**src/rtl/video_timing_gen_if.sv**
```systemverilog
// Raster timing bundle between video_timing_gen (master) and its pixel/encoder consumers (slave).
// The consumer side owns the advance enable; everything else flows from the generator.
interface video_timing_gen_if #(
   parameter int CW = 10
);
   logic          en;
   logic [CW-1:0] sx;
   logic [CW-1:0] sy;
   logic          de;
   logic          hsync;
   logic          vsync;
   logic          line_start;
   logic          frame_start;
   logic [15:0]   frame_count;
   logic          de_d;
   logic          hsync_d;
   logic          vsync_d;

   modport master (
      input  en,
      output sx, sy, de, hsync, vsync, line_start, frame_start, frame_count,
             de_d, hsync_d, vsync_d
   );

   modport slave (
      output en,
      input  sx, sy, de, hsync, vsync, line_start, frame_start, frame_count,
             de_d, hsync_d, vsync_d
   );
endinterface

```
**src/rtl/video_timing_gen.sv**
```systemverilog
// Parameterised raster timing generator: coordinates, de/syncs, strobes and delayed controls.
// Define VTG_FRAME_COUNT_EN to build the completed-frame counter; otherwise frame_count reads 0.
module video_timing_gen #(
   parameter int H_ACTIVE   = 640,
   parameter int H_FP       = 16,
   parameter int H_SYNC     = 96,
   parameter int H_BP       = 48,
   parameter int V_ACTIVE   = 480,
   parameter int V_FP       = 10,
   parameter int V_SYNC     = 2,
   parameter int V_BP       = 33,
   parameter int HS_POL     = 0,
   parameter int VS_POL     = 0,
   parameter int PIPE_DELAY = 2,
   parameter int CW         = 10
) (
   input logic               clk,
   input logic               rst_n,
   video_timing_gen_if.master vif
);
   localparam int H_TOTAL = H_ACTIVE + H_FP + H_SYNC + H_BP;
   localparam int V_TOTAL = V_ACTIVE + V_FP + V_SYNC + V_BP;

   localparam logic [CW-1:0] H_LAST = CW'(H_TOTAL - 1);
   localparam logic [CW-1:0] V_LAST = CW'(V_TOTAL - 1);
   localparam logic [CW-1:0] H_ACT  = CW'(H_ACTIVE);
   localparam logic [CW-1:0] V_ACT  = CW'(V_ACTIVE);
   localparam logic [CW-1:0] HS_BEG = CW'(H_ACTIVE + H_FP);
   localparam logic [CW-1:0] HS_END = CW'(H_ACTIVE + H_FP + H_SYNC);
   localparam logic [CW-1:0] VS_BEG = CW'(V_ACTIVE + V_FP);
   localparam logic [CW-1:0] VS_END = CW'(V_ACTIVE + V_FP + V_SYNC);
   localparam logic          HS_ON  = (HS_POL != 0);
   localparam logic          VS_ON  = (VS_POL != 0);

   typedef struct packed {
      logic de;
      logic hsync;
      logic vsync;
   } ctl_t;

   localparam ctl_t CTL_IDLE = '{de: 1'b0, hsync: ~HS_ON, vsync: ~VS_ON};

   generate
      if (PIPE_DELAY < 0 || PIPE_DELAY > 15) begin : g_bad_delay
         $fatal(1, "video_timing_gen: PIPE_DELAY must be 0..15");
      end
      if (H_TOTAL - 1 >= (1 << CW) || V_TOTAL - 1 >= (1 << CW)) begin : g_bad_width
         $fatal(1, "video_timing_gen: CW too narrow for H_TOTAL/V_TOTAL");
      end
   endgenerate

   logic [CW-1:0] sx_q, sy_q, sx_nxt, sy_nxt;
   ctl_t          ctl_q, ctl_nxt;
   logic          line_q, frame_q, frame_hit;

   // Outputs are decoded from the next-state counters so they register alongside sx/sy.
   // NOTE: every always_comb output gets a default first so no path leaves it unassigned (no latch).
   always_comb begin
      sx_nxt = sx_q + CW'(1);
      sy_nxt = sy_q;
      if (sx_q == H_LAST) begin
         sx_nxt = '0;
         sy_nxt = (sy_q == V_LAST) ? '0 : sy_q + CW'(1);
      end
      ctl_nxt.de    = (sx_nxt < H_ACT) && (sy_nxt < V_ACT);
      ctl_nxt.hsync = (sx_nxt >= HS_BEG && sx_nxt < HS_END) ? HS_ON : ~HS_ON;
      ctl_nxt.vsync = (sy_nxt >= VS_BEG && sy_nxt < VS_END) ? VS_ON : ~VS_ON;
      frame_hit     = (sx_nxt == '0) && (sy_nxt == '0);
   end

   // NOTE: sequential state uses non-blocking assignments so all registers update from pre-edge values.
   always_ff @(posedge clk) begin
      if (!rst_n) begin
         sx_q    <= H_LAST;
         sy_q    <= V_LAST;
         ctl_q   <= CTL_IDLE;
         line_q  <= 1'b0;
         frame_q <= 1'b0;
      end else if (vif.en) begin
         sx_q    <= sx_nxt;
         sy_q    <= sy_nxt;
         ctl_q   <= ctl_nxt;
         line_q  <= (sx_nxt == '0);
         frame_q <= frame_hit;
      end else begin
         line_q  <= 1'b0;
         frame_q <= 1'b0;
      end
   end

   assign vif.sx          = sx_q;
   assign vif.sy          = sy_q;
   assign vif.de          = ctl_q.de;
   assign vif.hsync       = ctl_q.hsync;
   assign vif.vsync       = ctl_q.vsync;
   assign vif.line_start  = line_q;
   assign vif.frame_start = frame_q;

`ifdef VTG_FRAME_COUNT_EN
   logic [15:0] frame_count_q;
   logic        seen_frame_q;

   // The first frame_start after reset opens frame 0, so it does not count as a completed frame.
   always_ff @(posedge clk) begin
      if (!rst_n) begin
         frame_count_q <= '0;
         seen_frame_q  <= 1'b0;
      end else if (vif.en && frame_hit) begin
         if (seen_frame_q) frame_count_q <= frame_count_q + 16'd1;
         seen_frame_q <= 1'b1;
      end
   end

   assign vif.frame_count = frame_count_q;
`else
   assign vif.frame_count = 16'h0000;
`endif

   generate
      if (PIPE_DELAY == 0) begin : g_no_delay
         assign vif.de_d    = ctl_q.de;
         assign vif.hsync_d = ctl_q.hsync;
         assign vif.vsync_d = ctl_q.vsync;
      end else begin : g_delay
         ctl_t pipe_q [PIPE_DELAY];

         // NOTE: the delay stages are reset on purpose so the encoders never see stale control symbols.
         always_ff @(posedge clk) begin
            if (!rst_n) begin
               for (int i = 0; i < PIPE_DELAY; i++) pipe_q[i] <= CTL_IDLE;
            end else if (vif.en) begin
               pipe_q[0] <= ctl_q;
               for (int i = 1; i < PIPE_DELAY; i++) pipe_q[i] <= pipe_q[i-1];
            end
         end

         assign vif.de_d    = pipe_q[PIPE_DELAY-1].de;
         assign vif.hsync_d = pipe_q[PIPE_DELAY-1].hsync;
         assign vif.vsync_d = pipe_q[PIPE_DELAY-1].vsync;
      end
   endgenerate
endmodule

```
**src/flat_wrapper.sv**
```systemverilog
// flat-port wrapper written by rule: the top's interface ports become plain ports
module video_timing_gen_flat 
#(
   parameter int H_ACTIVE   = 640,
   parameter int H_FP       = 16,
   parameter int H_SYNC     = 96,
   parameter int H_BP       = 48,
   parameter int V_ACTIVE   = 480,
   parameter int V_FP       = 10,
   parameter int V_SYNC     = 2,
   parameter int V_BP       = 33,
   parameter int HS_POL     = 0,
   parameter int VS_POL     = 0,
   parameter int PIPE_DELAY = 2,
   parameter int CW         = 10
)
  (clk, rst_n, vif_en, vif_sx, vif_sy, vif_de, vif_hsync, vif_vsync, vif_line_start, vif_frame_start, vif_frame_count, vif_de_d, vif_hsync_d, vif_vsync_d);
  video_timing_gen_if #(.CW(CW)) vif_i ();
  input logic clk;
  input logic rst_n;
  input wire logic [$bits(vif_i.en)-1:0] vif_en;
  output wire logic [$bits(vif_i.sx)-1:0] vif_sx;
  output wire logic [$bits(vif_i.sy)-1:0] vif_sy;
  output wire logic [$bits(vif_i.de)-1:0] vif_de;
  output wire logic [$bits(vif_i.hsync)-1:0] vif_hsync;
  output wire logic [$bits(vif_i.vsync)-1:0] vif_vsync;
  output wire logic [$bits(vif_i.line_start)-1:0] vif_line_start;
  output wire logic [$bits(vif_i.frame_start)-1:0] vif_frame_start;
  output wire logic [$bits(vif_i.frame_count)-1:0] vif_frame_count;
  output wire logic [$bits(vif_i.de_d)-1:0] vif_de_d;
  output wire logic [$bits(vif_i.hsync_d)-1:0] vif_hsync_d;
  output wire logic [$bits(vif_i.vsync_d)-1:0] vif_vsync_d;
  assign vif_i.en = vif_en;
  assign vif_sx = vif_i.sx;
  assign vif_sy = vif_i.sy;
  assign vif_de = vif_i.de;
  assign vif_hsync = vif_i.hsync;
  assign vif_vsync = vif_i.vsync;
  assign vif_line_start = vif_i.line_start;
  assign vif_frame_start = vif_i.frame_start;
  assign vif_frame_count = vif_i.frame_count;
  assign vif_de_d = vif_i.de_d;
  assign vif_hsync_d = vif_i.hsync_d;
  assign vif_vsync_d = vif_i.vsync_d;
  video_timing_gen #(.H_ACTIVE(H_ACTIVE), .H_FP(H_FP), .H_SYNC(H_SYNC), .H_BP(H_BP), .V_ACTIVE(V_ACTIVE), .V_FP(V_FP), .V_SYNC(V_SYNC), .V_BP(V_BP), .HS_POL(HS_POL), .VS_POL(VS_POL), .PIPE_DELAY(PIPE_DELAY), .CW(CW)) u_core (.clk(clk), .rst_n(rst_n), .vif(vif_i));
endmodule
```
**config.mk**
```make
export PLATFORM = asap7
export DESIGN_NAME = video_timing_gen_flat
export DESIGN_NICKNAME = d
export VERILOG_FILES = /design/src/rtl/video_timing_gen_if.sv /design/src/rtl/video_timing_gen.sv /design/src/flat_wrapper.sv
export SDC_FILE = /design/constraint.sdc
export NUM_CORES = 1
export LEC_CHECK = 0
export BUFFER_PORTS_ARGS = -buffer_cell BUFx2_ASAP7_75t_R
export CAP_MARGIN = 20
export CORE_AREA = 1 1 11.4 10.6
export CORNER = BC
export DETAILED_ROUTE_END_ITERATION = 8
export DIE_AREA = 0 0 12.4 11.6
export GPL_TIMING_DRIVEN = 0
export PLACE_DENSITY_LB_ADDON = 0.15
export SLEW_MARGIN = 20
export SYNTH_ARGS = -nofsm -noshare
export SYNTH_HDL_FRONTEND = slang
export SYNTH_SLANG_ARGS = --single-unit
export TNS_END_PERCENT = 20
```
**constraint.sdc**
```tcl
# times in ps, capacitances in fF
create_clock -name clk -period 540 [get_ports clk]
set_input_delay 27 -clock clk [delete_from_list [all_inputs] [get_ports clk]]
set_output_delay 27 -clock clk [all_outputs]
set_load 2 [all_outputs]
```
* Yosys cells after proc, flatten, opt, wreduce, memory -nomap -nowiden
Memory sizes are Yosys's and may differ from the RTL's. Cells that the tools add are included.
Operators by class: add/sub/neg operators 2, magnitude comparators 6, eq/ne operators 2, muxes and demuxes 11, bitwise logic cells 2, reduce and logical (&&, ||, !) cells 7
Operator list (count):
- $mux 10 | 3
- $add 10x1->10 const B | 2
- $eq 10x10->1 const B | 2
- $logic_not 10->1 | 2
- $lt 10x10->1 const B | 2
- $lt 10x9->1 const B | 2
- $ge 10x10->1 const B | 1
- $ge 10x9->1 const B | 1
- $mux 1 | 6
- $mux 3 | 2
- $logic_and 1x1->1 | 4
- $or 1x1->1 | 2
- $reduce_and 2->1 | 1
Storage, ports and cells: register bits after elaboration 25, memory bits (writable) 6, input bits 3, output and inout port bits 44, logic and storage cells 38, memories 1
Memories:
- u_core.g_delay.pipe_q | words 2, bits a word 3, read ports 2, clocked after Yosys merged registers in 0, write ports 2, line video_timing_gen.sv:125 | ctl_t pipe_q [PIPE_DELAY];

* Logic depth before layout (Yosys ltp)
Gate-level depths: netlist of the first run.
depth after elaboration 6, mapped depth 9, gate-level depth less buffers 6

* Worst setup path before layout of the first run
No wires, ideal clock.
path kind register to register, from register u_core.sx_q[4], in the netlist u_core.vif.sx[4], to register u_core.ctl_q (netlist bit u_core.vif.de), setup time 15.4 ps, arrival time 221.6 ps, data required time 524.6 ps, path slack 303.0 ps, stages on the path, launching flop included 10, path buffers 3, clock period less this slack 237.0 ps, cell sequence DFFHQNx1 -> OR5x1 -> BUFx3 -> OR3x1 -> BUFx6f -> BUFx3 -> NOR3x1 -> OA21x2 -> OA21x2 -> AO32x1
On the way: word-level cells in the longest chain between the ends 4, elaborated cells between the ends (all ways) 7, those cells by class add/sub (1); order compare (2); eq/ne (1); mux (2); reduce/logical (1)
RTL lines:
- start: declaration | line video_timing_gen.sv:52 | logic [CW-1:0] sx_q, sy_q, sx_nxt, sy_nxt;
- start signal: assignment | line video_timing_gen.sv:80 | sx_q <= sx_nxt;
- $add 10x1->10 or $eq 10x10->1 (tied branches) | line video_timing_gen.sv:59, video_timing_gen.sv:61
- $mux 10 | line video_timing_gen.sv:61 | if (sx_q == H_LAST) begin
- $lt 10x10->1 or $lt 10x9->1 (tied branches) | line video_timing_gen.sv:65 | ctl_nxt.de = (sx_nxt < H_ACT) && (sy_nxt < V_ACT);
- $logic_and 1x1->1 (*) | line video_timing_gen.sv:65
- end signal: assignment | line video_timing_gen.sv:82 | ctl_q <= ctl_nxt;
- end: declaration | line video_timing_gen.sv:53 | ctl_t ctl_q, ctl_nxt;
Mark *: on every way between the ends. The rest lies on a longest branch, timed or not. A chain may end at the register's enable or synchronous reset.

* Worst setup path after layout of the first run
from register u_core.sx_q[4], in the netlist u_core.vif.sx[4], to register u_core.frame_q, in the netlist u_core.vif.frame_start
On the way: word-level cells in the longest chain between the ends 4, elaborated cells between the ends (all ways) 7, those cells by class add/sub (1); eq/ne (1); mux (2); reduce/logical (3)
RTL lines:
- $add 10x1->10 or $eq 10x10->1 (tied branches) | line video_timing_gen.sv:59, video_timing_gen.sv:61
- $mux 10 | line video_timing_gen.sv:61
- $logic_not 10->1 | line video_timing_gen.sv:68 | frame_hit = (sx_nxt == '0) && (sy_nxt == '0);
- $logic_and 1x1->1 (*) | line video_timing_gen.sv:68
- end signal: assignment | line video_timing_gen.sv:84 | frame_q <= frame_hit;
- end: declaration | line video_timing_gen.sv:54 | logic line_q, frame_q, frame_hit;
Marked as above.

==> flow_metrics.py, run 1 <==
metrics = {
    "layout": {
        "fill_cells": 543,
        "layout.cells.non_filler": 367,
        "diodes": 0,
        "post-route-util": 0.3475,
        "area_delta_synth_final_pct": 19.99,
        "fin_area_um2": 34.04,
        "drive_above_1_share": 0.3973,
        "nets": 299,
    },
    "placed_design": {
        "placed_area_um2": 33.26,
        "post-place-ws_ps": 288.4,
        "dp_hpwl_um": 453.1,
        "place_inst": 359,
        "place.gp.congestion": 0.5269,
        "port_buffers": 30,
    },
    "die": {
        "die_h_um": 11.60,
        "die-area_um2": 143.8,
        "coreArea_um2": 97.98,
        "initial_core_util": 0.2896,
        "io_pins": 47,
        "die_w_um": 12.40,
        "num_rows": 35,
    },
    "worst_hold_path": {
        "min_path_type": "input pin to flip-flop",
        "whs_path_depth": 3,
        "min_to": "u_core.vif.vsync",
        "hp-start": "rst_n",
    },
    "clock_network": {
        "ctsResizeCount": 0,
        "cts_made_buffers": 5,
        "htreeDepth": 2,
        "cts_tree": "done",
        "clkTransAtPathRegs_ps": 26,
        "cts.hold.buffers_added": 0,
        "cts-root-buf": "BUFx2",
        "clock_sinks": 31,
        "clk_latency_ps": 39,
        "clockBufferDepth": 2,
        "cts_setup_buffers": 0,
    },
    "route": {
        "num_vias": 2111,
        "wl_um": 597,
        "ant_nets": 0,
        "first_iter_violations": 67,
        "drc": 0,
        "dr.pass1.iters": 2,
        "post_drt_wl_per_cell_um": 1.627,
        "vias_per_cell": 5.752,
    },
    "outcome": {
        "status": "finished, final reports clean",
    },
    "sta": {
        "rsz0062_at_grt": "no",
        "finalSetupTns_ps": 0,
        "setup_viol": 0,
        "hold_viol_final": 0,
        "slew_headroom": 0.8620,
        "max_freq_ghz": 4.013,
        "fin_crit_ps": 249.2,
        "hold_ws_ps": 13.80,
        "period_share": 0.4615,
        "worst_pin_slew_ps": 44.15,
        "clock_skew_ps": 4.374,
        "worst_slack_ps": 290.8,
        "drv_slew": 0,
    },
    "power_and_ir_drop": {
        "peakVddDrop_mv": 1.482,
        "p_leak_nw": 22.58,
        "power_density_mw_per_mm2": 7568,
        "p_total_uw": 257.7,
    },
    "critical_path": {
        "cp_max_fo": 10,
        "worstPathRequired_ps": 570,
        "rr_worst_depth": 9,
        "reg2reg_to": "u_core.vif.frame_start",
        "setup.worst_path.class": "flip-flop to flip-flop",
        "arrival_ps": 279,
        "critPathLaunchType": "flip-flop",
        "r2r_slack_ps": 291,
        "cp-end-kind": "flip-flop",
        "r2r_start": "u_core.vif.sx[4]",
    },
    "job": {
        "max_cap_viol_count": 0,
    },
    "synth": {
        "synth_warnings": 1,
        "synthTopCellsByArea": "DFFHQNx1, BUFx2, NAND2x1",
        "synthCells": 244,
        "syn_avg_cell_area_um2": 0.1163,
        "synth_cell_types": 33,
        "yosys.area.top_type_share": 0.3186,
        "ys_seq_area_frac": 0.3186,
        "synth_seq_cells": 31,
        "synth_area_leader_cell": "DFFHQNx1",
        "syn_area_um2": 28.37,
    },
    "global_routing": {
        "grt_overflow": 0,
        "grt_pass1_wl_um": 953,
        "grt_max_degree": 11,
        "grt_pass1_vias": 1982,
        "grt.total_usage": 0.05186,
    },
}
[how the worst max path moves through the flow]
stage	from	to	slack, ps	depth (start not counted)
finish	u_core.vif.sx[4]	u_core.vif.frame_start	291	9
global route	u_core.vif.sx[4]	u_core.vif.de	284	9
CTS	u_core.vif.sx[4]	u_core.vif.frame_start	291	9
detailed placement	u_core.vif.sx[4]	u_core.vif.de	288	9
global placement	u_core.vif.sx[4]	u_core.vif.de	288	9
floorplan	u_core.vif.sx[4]	u_core.vif.de	303	9
[area by class of cell]
class,instances,area [µm²],share of cell area
sequential,31,9.040,0.2655
timing repair buffer,30,2.187,0.06424
buffer,30,2.304,0.06767
clock buffer,7,0.7144,0.02099
tap,70,2.041,0.05996
inverter,33,1.443,0.04240
multi-input combinational,149,15.54,0.4565
clock inverter,1,0.07290,0.002141
tie,16,0.6998,0.02056
[cells by family after synthesis]
kind of cell / after synthesis / share of synthesized area
and+or+nand+nor: 89 / 0.2986
xor gates and xnor gates: 10 / 0.05704
DFF: 31 / 0.3186
AOI/OAI and AO/OA: 50 / 0.1922
buffers and inverters: 63 / 0.1321
other: 1 / 0.001542
[flip-flops by register name (all words and copies together) (netlist names)]
signal                  flops
u_core.g_delay.pipe_q       6
u_core.vif.hsync            1
u_core.vif.vsync            1
u_core.vif.sy              10
u_core.vif.sx              10
u_core.vif.de               1
u_core.vif.frame_start      1
u_core.vif.line_start       1
[placed cells by master, fill, tap and decap left out]
master,synthesis,final
TIELOx1,1,16
XNOR2x2,8,8
DFFHQNx1,31,31
AND2x2,13,13
OR4x1,5,5
XNOR2x1,1,1
AO32x1,2,2
INVx1,33,33
OR5x1,3,3
BUFx12,0,1
XOR2x2,1,1
OR3x1,15,15
BUFx4f,0,1
AND5x2,1,1
OAI21x1,3,3
AOI21x1,5,5
AND4x1,3,3
AO21x1,16,16
AND4x2,1,1
AND3x1,11,11
AND5x1,1,1
NOR2x1,8,8
INVx3,0,1
AO31x2,1,1
OA211x2,7,7
OA21x2,12,12
AOI211x1,1,1
OR2x2,6,6
BUFx6f,1,1
AOI22x1,2,2
AO221x1,1,1
NAND3x1,1,1
NAND2x1,19,19
BUFx2,26,61
BUFx3,3,3
NOR3x1,2,2
[where the power goes]
group          total [mW]  internal, mW  leakage [nW]  switching [mW]
sequential          0.101        0.0949          4.53         0.00654
combinational      0.0928        0.0445          17.5          0.0483
clock              0.0634        0.0304         0.582          0.0331
[synth_stat cells]
master and number:
AO221x1 1, NOR3x1 2, OA21x2 12, AND4x1 3, XNOR2x1 1, NAND2x1 19
XOR2x2 1, INVx1 33, XNOR2x2 8, OAI21x1 3, AOI21x1 5, OR4x1 5
NOR2x1 8, OR2x2 6, OR5x1 3, DFFHQNx1 31, AO31x2 1, TIELOx1 1
OR3x1 15, AND2x2 13, AND5x1 1, AND5x2 1, NAND3x1 1, BUFx2 26
BUFx3 3, AOI211x1 1, AOI22x1 2, AND3x1 11, AO32x1 2, BUFx6f 1
AO21x1 16, AND4x2 1, OA211x2 7
[per-layer routing]
metal	vias up	routed length (µm)	GRT usage
M4	28	43	0.02189
M7	-	0	0
M1	882	-	-
M5	0	23	0.01602
M3	84	265	0.09361
M2	1117	265	0.1234
M6	0	0	0
[critical path, cell delays in order, from the launching register on]
cell and delay [ps]:
DFFHQNx1 53, OR5x1 36, BUFx3 19, OR3x1 23, BUFx6f 17, BUFx3 22
NOR2x1 10, AO21x1 13, OA211x2 19, AND4x2 26
Power figures use the tool's default switching activity.
==> run 2, diff against run 1 <==
==> constraint.sdc (replaced) <==
# times in ps, capacitances in fF
create_clock -name clk -period 230 [get_ports clk]
set_input_delay 11.5 -clock clk [delete_from_list [all_inputs] [get_ports clk]]
set_output_delay 11.5 -clock clk [all_outputs]
set_load 2 [all_outputs]
==> run 2 against run 1 <==
  * Clock-buffer cell count grew 1
  * Cell area grew 3.9%
  * Core utilization grew 1.3 points
  * Via count grew 2.6%
  * Sequential power grew 130%
  * Register-to-register slack lost 290 ps
  * Fmax grew 11%
  * Non-clock buffer count grew 11
  * Largest power group is now combinational logic
==> flow_metrics.py, run 2 (same netlist as run 1, synthesis figures left out) <==
metrics = {
    "outcome": {
        "status": "finished, final reports clean",
    },
    "clock_network": {
        "clock_sinks": 31,
        "cts_tree": "done",
        "clockBufferDepth": 2,
        "clk_latency_ps": 38,
        "cts-root-buf": "BUFx2",
        "htreeDepth": 2,
        "clkTransAtPathRegs_ps": 22,
        "cts_made_buffers": 5,
    },
    "sta": {
        "hold_viol_final": 0,
        "slew_headroom": 0.8434,
        "fin_crit_ps": 224.5,
        "rsz0062_at_grt": "yes",
        "drv_slew": 0,
        "worst_pin_slew_ps": 50.12,
        "worst_slack_ps": 5.469,
        "setup_viol": 0,
        "clock_skew_ps": 3.318,
        "max_freq_ghz": 4.454,
        "period_share": 0.9762,
    },
    "critical_path": {
        "critPathCapture": "u_core.vif.frame_start",
        "crit_family": "simple AND/OR/NAND/NOR gates",
        "reg2reg_to": "u_core.vif.frame_start",
        "cpPeakStageDelay_ps": 41,
        "r2r_start": "u_core.vif.sx[1]",
        "crit_cells": 8,
        "cp_max_fo": 4,
        "critical-path-slowest-cell": "DFFHQNx1",
        "critPathLaunchType": "flip-flop",
        "setup.worst_path.class": "flip-flop to flip-flop",
        "r2r_slack_ps": 5,
        "worstPathCellList": "OR5x1 > BUFx3 > BUFx6f > OR3x1 > AND3x1 > INVx1 > AND5x2 > AND4x2",
        "cp-startpoint": "u_core.vif.sx[1]",
        "cp-end-kind": "flip-flop",
        "critPathBufInv": 3,
        "rr_worst_depth": 8,
        "worstPathRequired_ps": 261,
        "arrival_ps": 255,
    },
    "die": {
        "die_w_um": 12.40,
        "die-area_um2": 143.8,
        "coreArea_um2": 97.98,
        "io_pins": 47,
        "initial_core_util": 0.2896,
        "num_rows": 35,
        "die_h_um": 11.60,
    },
    "placed_design": {
        "post-place-ws_ps": -12.21,
        "place.gp.congestion": 0.5456,
        "port_buffers": 30,
        "placed_area_um2": 33.32,
        "dp_hpwl_um": 467.7,
    },
    "global_routing": {
        "grt_max_degree": 11,
        "grt_pass1_vias": 2043,
        "grt_pass1_wl_um": 1006,
        "grt_overflow": 0,
        "grt.total_usage": 0.05396,
    },
    "power_and_ir_drop": {
        "p_leak_nw": 23.96,
        "p_total_uw": 612.1,
        "peakVddDrop_mv": 4.177,
        "power_density_mw_per_mm2": 17310,
    },
    "route": {
        "post_drt_wl_per_cell_um": 1.659,
        "drc": 0,
        "dr.pass1.iters": 2,
        "first_iter_violations": 48,
        "num_vias": 2165,
        "dr_wl_m4_um": 52,
        "wl_um": 627,
        "dr_wl_m3_um": 279,
        "ant_nets": 0,
        "vias_per_cell": 5.728,
        "m2Wirelength_um": 275,
    },
    "layout": {
        "fin_area_um2": 35.36,
        "diodes": 0,
        "nets": 310,
        "final_common_cell": "BUFx2",
        "layout_common_cells": "BUFx2, INVx1, DFFHQNx1",
        "drive_above_1_share": 0.4383,
        "area_delta_synth_final_pct": 24.61,
    },
    "job": {
        "max_cap_viol_count": 0,
    },
    "worst_hold_path": {
        "min_path_type": "input pin to flip-flop",
    },
}
-- run 2: cell count changes in the layout (fill, tap and decap cells not counted), sizes merged --
cell	previous run	this run
INV	34	33
BUF	67	79
-- run 2: worst reg2reg max path, delay by kind of cell, from the launching register on --
family / cells / stage delay (ps)
simple gates: 5 / 139
buf+inv: 3 / 39
flops: 1 / 41
-- run 2: power breakdown --
group	total [mW]	leakage, nW	internal (mW)	switching (mW)
sequential	0.235	4.56	0.223	0.0119
combinational	0.250	19.0	0.124	0.125
clock	0.127	0.435	0.0555	0.0719
total	0.612	24.0	0.403	0.209
-- run 2: area by class of cell --
cell class,instances,area [µm²]
fillers,530,62.62
multi-input cells,149,15.78
repair buffers,41,3.193
inverters,33,1.443
flip-flops and latches,31,9.054
plain buffers,30,2.479
tie cells,16,0.6998
clock buffers,8,0.6707
well taps,70,2.041
-- run 2: metal layers --
| layer | global-route usage | share of wire | vias to the layer above |
|---|---|---|---|
| M7 | 0 | 0 | - |
| M6 | 0 | 0 | 0 |
| M1 | - | - | 903 |
| M5 | 0.01431 | 0.032 | 0 |
| M3 | 0.09701 | 0.44 | 101 |
| M2 | 0.1307 | 0.44 | 1131 |
| M4 | 0.02301 | 0.083 | 30 |
-- run 2: metrics by stage --
stage | cells | utilization | setup TNS (ps) | hold slack, ps
2_1_floorplan | 259 | - | -0.6838 | 19.09
3_3_place_gp | 359 | 0.3400 | -40.38 | 41.54
3_5_place_dp | 359 | 0.3400 | -37.43 | 40.54
4_1_cts | 373 | 0.3522 | -0.01027 | 6.918
5_1_grt | 378 | 0.3609 | -3.459 | 7.188
6_report | 378 | 0.3609 | 0 | 6.643
-- run 2: timing repair --
item | CTS | global route
hold endpoints to repair | 1 | 0
hold buffers | 1 | 0
setup buffers | 5 | 4
pin swaps | 0 | 5
cloned | 0 | 1
gates resized for setup | 1 | 7
setup endpoints to repair | 4 | 3
-- run 2: how the worst min path moves through the flow --
stage,start,to,slack [ps],cells after the start
6_report,vif_en,u_core.vif.sx[9],7,3
5_1_grt,vif_en,u_core.vif.sx[9],7,3
4_1_cts,vif_en,u_core.vif.sx[9],7,3
3_5_place_dp,u_core.vif.hsync,u_core.vif.hsync,41,1
3_3_place_gp,rst_n,u_core.vif.vsync,42,3
2_1_floorplan,rst_n,u_core.vif.sy[7],19,2
